## src/rtl/mxint8_bd_ref_mon_if.sv

```systemverilog
// Bus bundle for the MXINT8 broadcast reference monitor: operand, converter
// result under test, and the registered reference/check results.
interface mxint8_bd_ref_mon_if #(
    parameter int BLOCK_SIZE  = 32,
    parameter int SCALE_WIDTH = 8,
    parameter int ELEM_WIDTH  = 8,
    parameter int CNT_WIDTH   = 16
);
    logic                             i_valid;
    logic [31:0]                      i_float32;
    logic [SCALE_WIDTH-1:0]           i_dut_scale;
    logic [BLOCK_SIZE*ELEM_WIDTH-1:0] i_dut_elements;
    logic                             o_valid;
    logic [SCALE_WIDTH-1:0]           o_scale;
    logic [BLOCK_SIZE*ELEM_WIDTH-1:0] o_mxint8_elements;
    logic                             o_overflow;
    logic                             o_mismatch;
    logic [CNT_WIDTH-1:0]             o_check_cnt;
    logic [CNT_WIDTH-1:0]             o_err_cnt;

    modport master (
        output i_valid, i_float32, i_dut_scale, i_dut_elements,
        input  o_valid, o_scale, o_mxint8_elements, o_overflow,
               o_mismatch, o_check_cnt, o_err_cnt
    );

    modport slave (
        input  i_valid, i_float32, i_dut_scale, i_dut_elements,
        output o_valid, o_scale, o_mxint8_elements, o_overflow,
               o_mismatch, o_check_cnt, o_err_cnt
    );
endinterface

```

## src/rtl/mxint8_bd_ref_mon.sv

```systemverilog
// Golden float32 -> MXINT8 broadcast converter with a one-cycle registered
// comparison against the converter under test and saturating counters.
module mxint8_bd_ref_mon #(
    parameter int BLOCK_SIZE  = 32,
    parameter int SCALE_WIDTH = 8,
    parameter int ELEM_WIDTH  = 8,
    parameter int CNT_WIDTH   = 16
) (
    input  logic                 clk,
    input  logic                 rst,
    mxint8_bd_ref_mon_if.slave   bus
);

    // Round the 1.6 magnitude to nearest-even; bit 8 flags saturation at 128.
    function automatic logic [8:0] rne_mag(input logic [22:0] man);
        logic [7:0] mag;
        logic       inc;
        inc = man[16] & ((|man[15:0]) | man[17]);
        mag = {2'b01, man[22:17]} + {7'b0000000, inc};
        if (mag == 8'd128) begin
            rne_mag = {1'b1, 8'd127};
        end else begin
            rne_mag = {1'b0, mag};
        end
    endfunction

    logic [7:0]                       exp_s;
    logic [8:0]                       rnd_s;
    logic [SCALE_WIDTH-1:0]           ref_scale_s;
    logic [ELEM_WIDTH-1:0]            ref_elem_s;
    logic                             ref_ovf_s;
    logic                             is_nan_s;
    logic [BLOCK_SIZE*ELEM_WIDTH-1:0] ref_elems_s;
    logic                             mismatch_s;

    logic                             valid_r;
    logic [SCALE_WIDTH-1:0]           scale_r;
    logic [BLOCK_SIZE*ELEM_WIDTH-1:0] elems_r;
    logic                             ovf_r;
    logic                             mismatch_r;
    logic [CNT_WIDTH-1:0]             check_cnt_r;
    logic [CNT_WIDTH-1:0]             err_cnt_r;

    // Reference conversion of the current operand and comparison with the DUT.
    always_comb begin
        exp_s       = bus.i_float32[30:23];
        rnd_s       = rne_mag(bus.i_float32[22:0]);
        ref_scale_s = 8'h00;
        ref_elem_s  = 8'h00;
        ref_ovf_s   = 1'b0;
        is_nan_s    = 1'b0;
        case (exp_s)
            8'h00: begin
                ref_scale_s = 8'h00;
                ref_elem_s  = 8'h00;
            end
            8'hFF: begin
                ref_scale_s = 8'hFF;
                is_nan_s    = 1'b1;
            end
            default: begin
                ref_scale_s = exp_s;
                ref_ovf_s   = rnd_s[8];
                if (bus.i_float32[31]) begin
                    ref_elem_s = 8'd0 - rnd_s[7:0];
                end else begin
                    ref_elem_s = rnd_s[7:0];
                end
            end
        endcase
        ref_elems_s = {BLOCK_SIZE{ref_elem_s}};
        // Element payload of an Inf/NaN block carries no meaning.
        mismatch_s  = (bus.i_dut_scale != ref_scale_s) |
                      (~is_nan_s & (bus.i_dut_elements != ref_elems_s));
    end

    // Output registers and saturating check/error counters.
    always_ff @(posedge clk) begin
        if (rst) begin
            valid_r     <= 1'b0;
            scale_r     <= '0;
            elems_r     <= '0;
            ovf_r       <= 1'b0;
            mismatch_r  <= 1'b0;
            check_cnt_r <= '0;
            err_cnt_r   <= '0;
        end else begin
            valid_r <= bus.i_valid;
            if (bus.i_valid) begin
                scale_r    <= ref_scale_s;
                elems_r    <= ref_elems_s;
                ovf_r      <= ref_ovf_s;
                mismatch_r <= mismatch_s;
                if (check_cnt_r != {CNT_WIDTH{1'b1}}) begin
                    check_cnt_r <= check_cnt_r + CNT_WIDTH'(1);
                end
                if (mismatch_s && (err_cnt_r != {CNT_WIDTH{1'b1}})) begin
                    err_cnt_r <= err_cnt_r + CNT_WIDTH'(1);
                end
            end else begin
                mismatch_r <= 1'b0;
            end
        end
    end

    assign bus.o_valid           = valid_r;
    assign bus.o_scale           = scale_r;
    assign bus.o_mxint8_elements = elems_r;
    assign bus.o_overflow        = ovf_r;
    assign bus.o_mismatch        = mismatch_r;
    assign bus.o_check_cnt       = check_cnt_r;
    assign bus.o_err_cnt         = err_cnt_r;

endmodule

```

## src/flat_wrapper.sv

```systemverilog
// flat-port wrapper written by rule: the top's interface ports become plain ports
module mxint8_bd_ref_mon_flat 
#(
    parameter int BLOCK_SIZE  = 32,
    parameter int SCALE_WIDTH = 8,
    parameter int ELEM_WIDTH  = 8,
    parameter int CNT_WIDTH   = 16
)
  (clk, rst, bus_i_valid, bus_i_float32, bus_i_dut_scale, bus_i_dut_elements, bus_o_valid, bus_o_scale, bus_o_mxint8_elements, bus_o_overflow, bus_o_mismatch, bus_o_check_cnt, bus_o_err_cnt);
  mxint8_bd_ref_mon_if #(.BLOCK_SIZE(BLOCK_SIZE), .SCALE_WIDTH(SCALE_WIDTH), .ELEM_WIDTH(ELEM_WIDTH), .CNT_WIDTH(CNT_WIDTH)) bus_i ();
  input  logic clk;
  input  logic rst;
  input wire logic [$bits(bus_i.i_valid)-1:0] bus_i_valid;
  input wire logic [$bits(bus_i.i_float32)-1:0] bus_i_float32;
  input wire logic [$bits(bus_i.i_dut_scale)-1:0] bus_i_dut_scale;
  input wire logic [$bits(bus_i.i_dut_elements)-1:0] bus_i_dut_elements;
  output wire logic [$bits(bus_i.o_valid)-1:0] bus_o_valid;
  output wire logic [$bits(bus_i.o_scale)-1:0] bus_o_scale;
  output wire logic [$bits(bus_i.o_mxint8_elements)-1:0] bus_o_mxint8_elements;
  output wire logic [$bits(bus_i.o_overflow)-1:0] bus_o_overflow;
  output wire logic [$bits(bus_i.o_mismatch)-1:0] bus_o_mismatch;
  output wire logic [$bits(bus_i.o_check_cnt)-1:0] bus_o_check_cnt;
  output wire logic [$bits(bus_i.o_err_cnt)-1:0] bus_o_err_cnt;
  assign bus_i.i_valid = bus_i_valid;
  assign bus_i.i_float32 = bus_i_float32;
  assign bus_i.i_dut_scale = bus_i_dut_scale;
  assign bus_i.i_dut_elements = bus_i_dut_elements;
  assign bus_o_valid = bus_i.o_valid;
  assign bus_o_scale = bus_i.o_scale;
  assign bus_o_mxint8_elements = bus_i.o_mxint8_elements;
  assign bus_o_overflow = bus_i.o_overflow;
  assign bus_o_mismatch = bus_i.o_mismatch;
  assign bus_o_check_cnt = bus_i.o_check_cnt;
  assign bus_o_err_cnt = bus_i.o_err_cnt;
  mxint8_bd_ref_mon #(.BLOCK_SIZE(BLOCK_SIZE), .SCALE_WIDTH(SCALE_WIDTH), .ELEM_WIDTH(ELEM_WIDTH), .CNT_WIDTH(CNT_WIDTH)) u_core (.clk(clk), .rst(rst), .bus(bus_i));
endmodule
```

## config.mk

```make
export PLATFORM = ihp-sg13g2
export DESIGN_NAME = mxint8_bd_ref_mon_flat
export DESIGN_NICKNAME = d
export VERILOG_FILES = /design/src/rtl/mxint8_bd_ref_mon_if.sv /design/src/rtl/mxint8_bd_ref_mon.sv /design/src/flat_wrapper.sv
export SDC_FILE = /design/constraint.sdc
export NUM_CORES = 1
export LEC_CHECK = 0
export BUFFER_PORTS_ARGS = -buffer_cell sg13g2_buf_2
export CORE_AREA = 18 18 185 188
export DETAILED_ROUTE_END_ITERATION = 7
export DIE_AREA = 0 0 203 206
export PLACE_DENSITY = 0.8
export SLEW_MARGIN = 20
export SYNTH_ARGS = -nofsm -noshare
export SYNTH_HDL_FRONTEND = slang
export SYNTH_SLANG_ARGS = --single-unit
```

## constraint.sdc

```tcl
create_clock -name clk -period 2.5 [get_ports clk]
set_clock_uncertainty 0.2 [all_clocks]
set_input_delay 0.25 -clock clk [delete_from_list [all_inputs] [get_ports clk]]
set_output_delay 0.25 -clock clk [all_outputs]
set_load 0.005 [all_outputs]
```

==> results by group <==
CTS
  – PostCTS Resize Cnt: 0
  – Clk buf depth: 2
  – CTS tree: built
  – Worst-Skew Late Latency: around 0.17 ns
  – Setup bufs post-CTS: 0
  – Clock root buffer: buf_8
  – Number of H-tree levels: 3
  – CTS Buf Count: 9
  – Hold_buf cts: 0
  – Clock-pin slew of the registers on the worst-case setup and hold paths: 0.03 ns
  – CTS Sinks: 51

Global routing
  – Initial antenna violation count: 0
  – Overflow after GRT: 0
  – Vias in the first global route: 7346
  – Total GRT Usage: 12.4%
  – First-pass GRT wire length: between 50000 and 60000 µm
  – Largest net degree at the start of global routing: 9

Floorplan
  – Ports: 598
  – FP Rows: 44
  – Initial Utilization: 36.0%
  – Die Wd: around 200 µm
  – Die height: between 200 and 250 µm
  – Core area: 27700 µm²
  – Well Taps: 0
  – Die area: 41800 µm²

Drt
  – Via count: 7425
  – DR DRC count: 0
  – Wire per inst: between 30 and 40 µm
  – WL final: roughly 42000 µm
  – Iter 0 DRT Violations: 463
  – Post-route ant nets: 0
  – DR pass1 iterations: 5
  – Vias per cell: 5.79

Synthesis
  – Yosys warnings: 1
  – Mean Syn Cell Area: 12.0 µm²
  – Register area share after synthesis: about a quarter
  – Synthesized flop and latch total: 51
  – Syn Std Cell Area: about 10000 µm²
  – Synthesized instance count: roughly 830
  – Count of cell types in the netlist: 45

Worst hold path
  – Startpoint of the worst hold path: rst
  – HP Class: in2reg

Final layout
  – Final non-filler cell total: 1283
  – Layout cell share with drive strength beyond 1: 49.5%
  – Fin area: 14300 µm²
  – N_diodes: 0
  – Fill cells: 1672
  – Post-layout net count: 1579
  – Synth-to-layout area growth: 43.2%

Run status
  – Outcome: finished, final reports clean

Place
  – Routability cong.: 0.731
  – Placed Cells: about 1.3k
  – Dpl hpwl: 37500 µm
  – IO Port Bufs: 597
  – Area after DPL: 14000 µm²

Setup path
  – WP data arrival: around 2.2 ns
  – Crit path max fanout: 8
  – Crit. End Element: flip-flop
  – Critical Setup Path Class: in2reg
  – Critical Path RT: 2.36 ns
  – R2r startpoint: u_core.bus.o_err_cnt[0]$_SDFFE_PP0P_
  – CP Launch Type: input pin
  – Critical path launch point: bus_i_float32[14]

Timing
  – Worst slew margin: 84.7%
  – RSZ-0062 raised after global routing: false
  – Min Clock Period, post-route: 2.35 ns
  – Actual slew at the worst max-slew pin: 0.384 ns
  – Final Hold Vio Count: 0
  – Max-fanout violation count: 0
  – Slew Limit Fails: 0
  – Hold WS: 0.0231 ns
  – Fmax: 425 MHz
  – Final worst path period share: approximately 94%
  – Setup violators final: 0

Run
  – Max-Cap Viols: 0

Power and ir drop
  – LEAKAGE: just over 900 nW
  – Worst IR drop on VDD: 2000 µV
  – Power density over cell area: 157 nW/µm²
-- Yosys cell counts, drive strengths merged --
cell type	instances	area, µm²
a22oi	2	21.7
nand4	89	969
or3	9	122
buf	280	2250
dlygate4sd2	1	14.5
a221oi	11	160
a21oi	38	350
xor2	10	145
inv	15	81.6
and4	9	134
nand3	24	218
nor4	89	980
nand3b	4	50.8
nand2b	4	41.7
tiehi	1	7.26
nor2	42	308
o21ai	18	163
nor3	15	158
mux2	15	278
or4	4	59.9
dfrbpq	51	2500
and3	11	140
nor2b	9	85.3
and2	13	118
nand2	47	345
or2	3	29.0
a21o	4	50.8
xnor2	14	203
-- logic make-up (layout without fill, tap and decap cells) --
| family | count (synthesis) | after routing | synth area share [%] |
|---|---|---|---|
| XOR/XNOR | 24 | 24 | 3.49 |
| AO/OA/AOI/OAI | 73 | 73 | 7.47 |
| buffers and inverters | 296 | 697 | 23.5 |
| flip-flops | 51 | 51 | 25.0 |
| multiplexers | 15 | 15 | 2.78 |
| other | 1 | 51 | 0.0727 |
| AND/OR/NAND/NOR | 372 | 372 | 37.6 |
-- cells in the final DEF (no fill, tap or decap), drive strengths merged, types with 11 or more instances in the layout --
cell    instances
nand3          24
buf           677
and3           11
mux2           15
nand2          47
and2           13
nor4           89
o21ai          18
inv            20
nor2           42
dfrbpq         51
nand4          89
a221oi         11
nor3           15
xnor2          14
tiehi          51
a21oi          38
-- critical path, cell delays in order --
cell and delay [ns]:
buf_2 0.06, nor4_1 0.16, nand4_1 0.21, buf_2 0.16
a221oi_1 0.18, buf_2 0.14, mux2_2 0.12, a221oi_1 0.08
or4_1 0.18, nor4_2 0.22, buf_8 0.14, buf_1 0.11
nor3_2 0.06, mux2_1 0.14
-- metrics by stage --
| step | utilization [%] | worst slack [ns] | TNS, ns | total power [mW] |
|---|---|---|---|---|
| 2_1_floorplan | - | 0.217 | 0 | 1.42 |
| 3_3_place_gp | 50.7 | 0.0448 | 0 | 1.76 |
| 3_5_place_dp | 50.7 | -0.00608 | -0.0122 | 1.77 |
| 4_1_cts | 51.6 | 0.180 | 0 | 2.26 |
| 5_1_grt | 51.6 | 0.00246 | 0 | 2.33 |
| 6_report | 51.6 | 0.146 | 0 | 2.24 |
-- layout make-up --
type / count / area, µm² / share of cell area (%)
clock inverters: 5 / 27.2 / 0.190
tie cells: 51 / 370 / 2.59
multi-input cells: 484 / 5130 / 35.9
clock buffers: 9 / 212 / 1.49
inverters: 15 / 81.6 / 0.571
flip-flops and latches: 51 / 2500 / 17.5
repair buffers: 668 / 5970 / 41.8
-- power by group --
part | switching [mW] | internal, mW | total, mW
clock | 0.204 | 0.271 | 0.476
sequential | 0.0152 | 1.13 | 1.15
combinational | 0.306 | 0.316 | 0.622
total | 0.525 | 1.72 | 2.24
-- final timing paths --
check | slack [ns] | end | cells past startpoint
worst min-delay path | 0.02 | u_core.bus.o_scale[5]$_SDFFE_PP0P_ | 2
worst min register to register | 0.10 | u_core.bus.o_overflow$_SDFFE_PP0P_ | 2
worst max register to register | 0.41 | u_core.bus.o_err_cnt[7]$_SDFFE_PP0P_ | 9
worst max-delay path | 0.15 | u_core.bus.o_err_cnt[1]$_SDFFE_PP0P_ | 14
-- sequential cells by signal, indices dropped and copies added (netlist names) --
| register | count |
|---|---|
| u_core.bus.o_check_cnt | 16 |
| u_core.bus.o_err_cnt | 16 |
| u_core.bus.o_mismatch | 1 |
| u_core.bus.o_mxint8_elements | 8 |
| u_core.bus.o_overflow | 1 |
| u_core.bus.o_scale | 8 |
| u_core.bus.o_valid | 1 |
-- metal layers --
metal | share of wire [%] | global-route usage (%) | up-vias | routed length, µm
Metal2 | 46 | 28.4 | 3411 | 19200
Metal1 | - | - | 3668 | -
Metal4 | 5.4 | 0.831 | 21 | 2270
Metal3 | 48 | 20.9 | 325 | 19800
Metal5 | 0.91 | 0.339 | - | 379
Note: power is estimated with default switching activity, not from simulation.
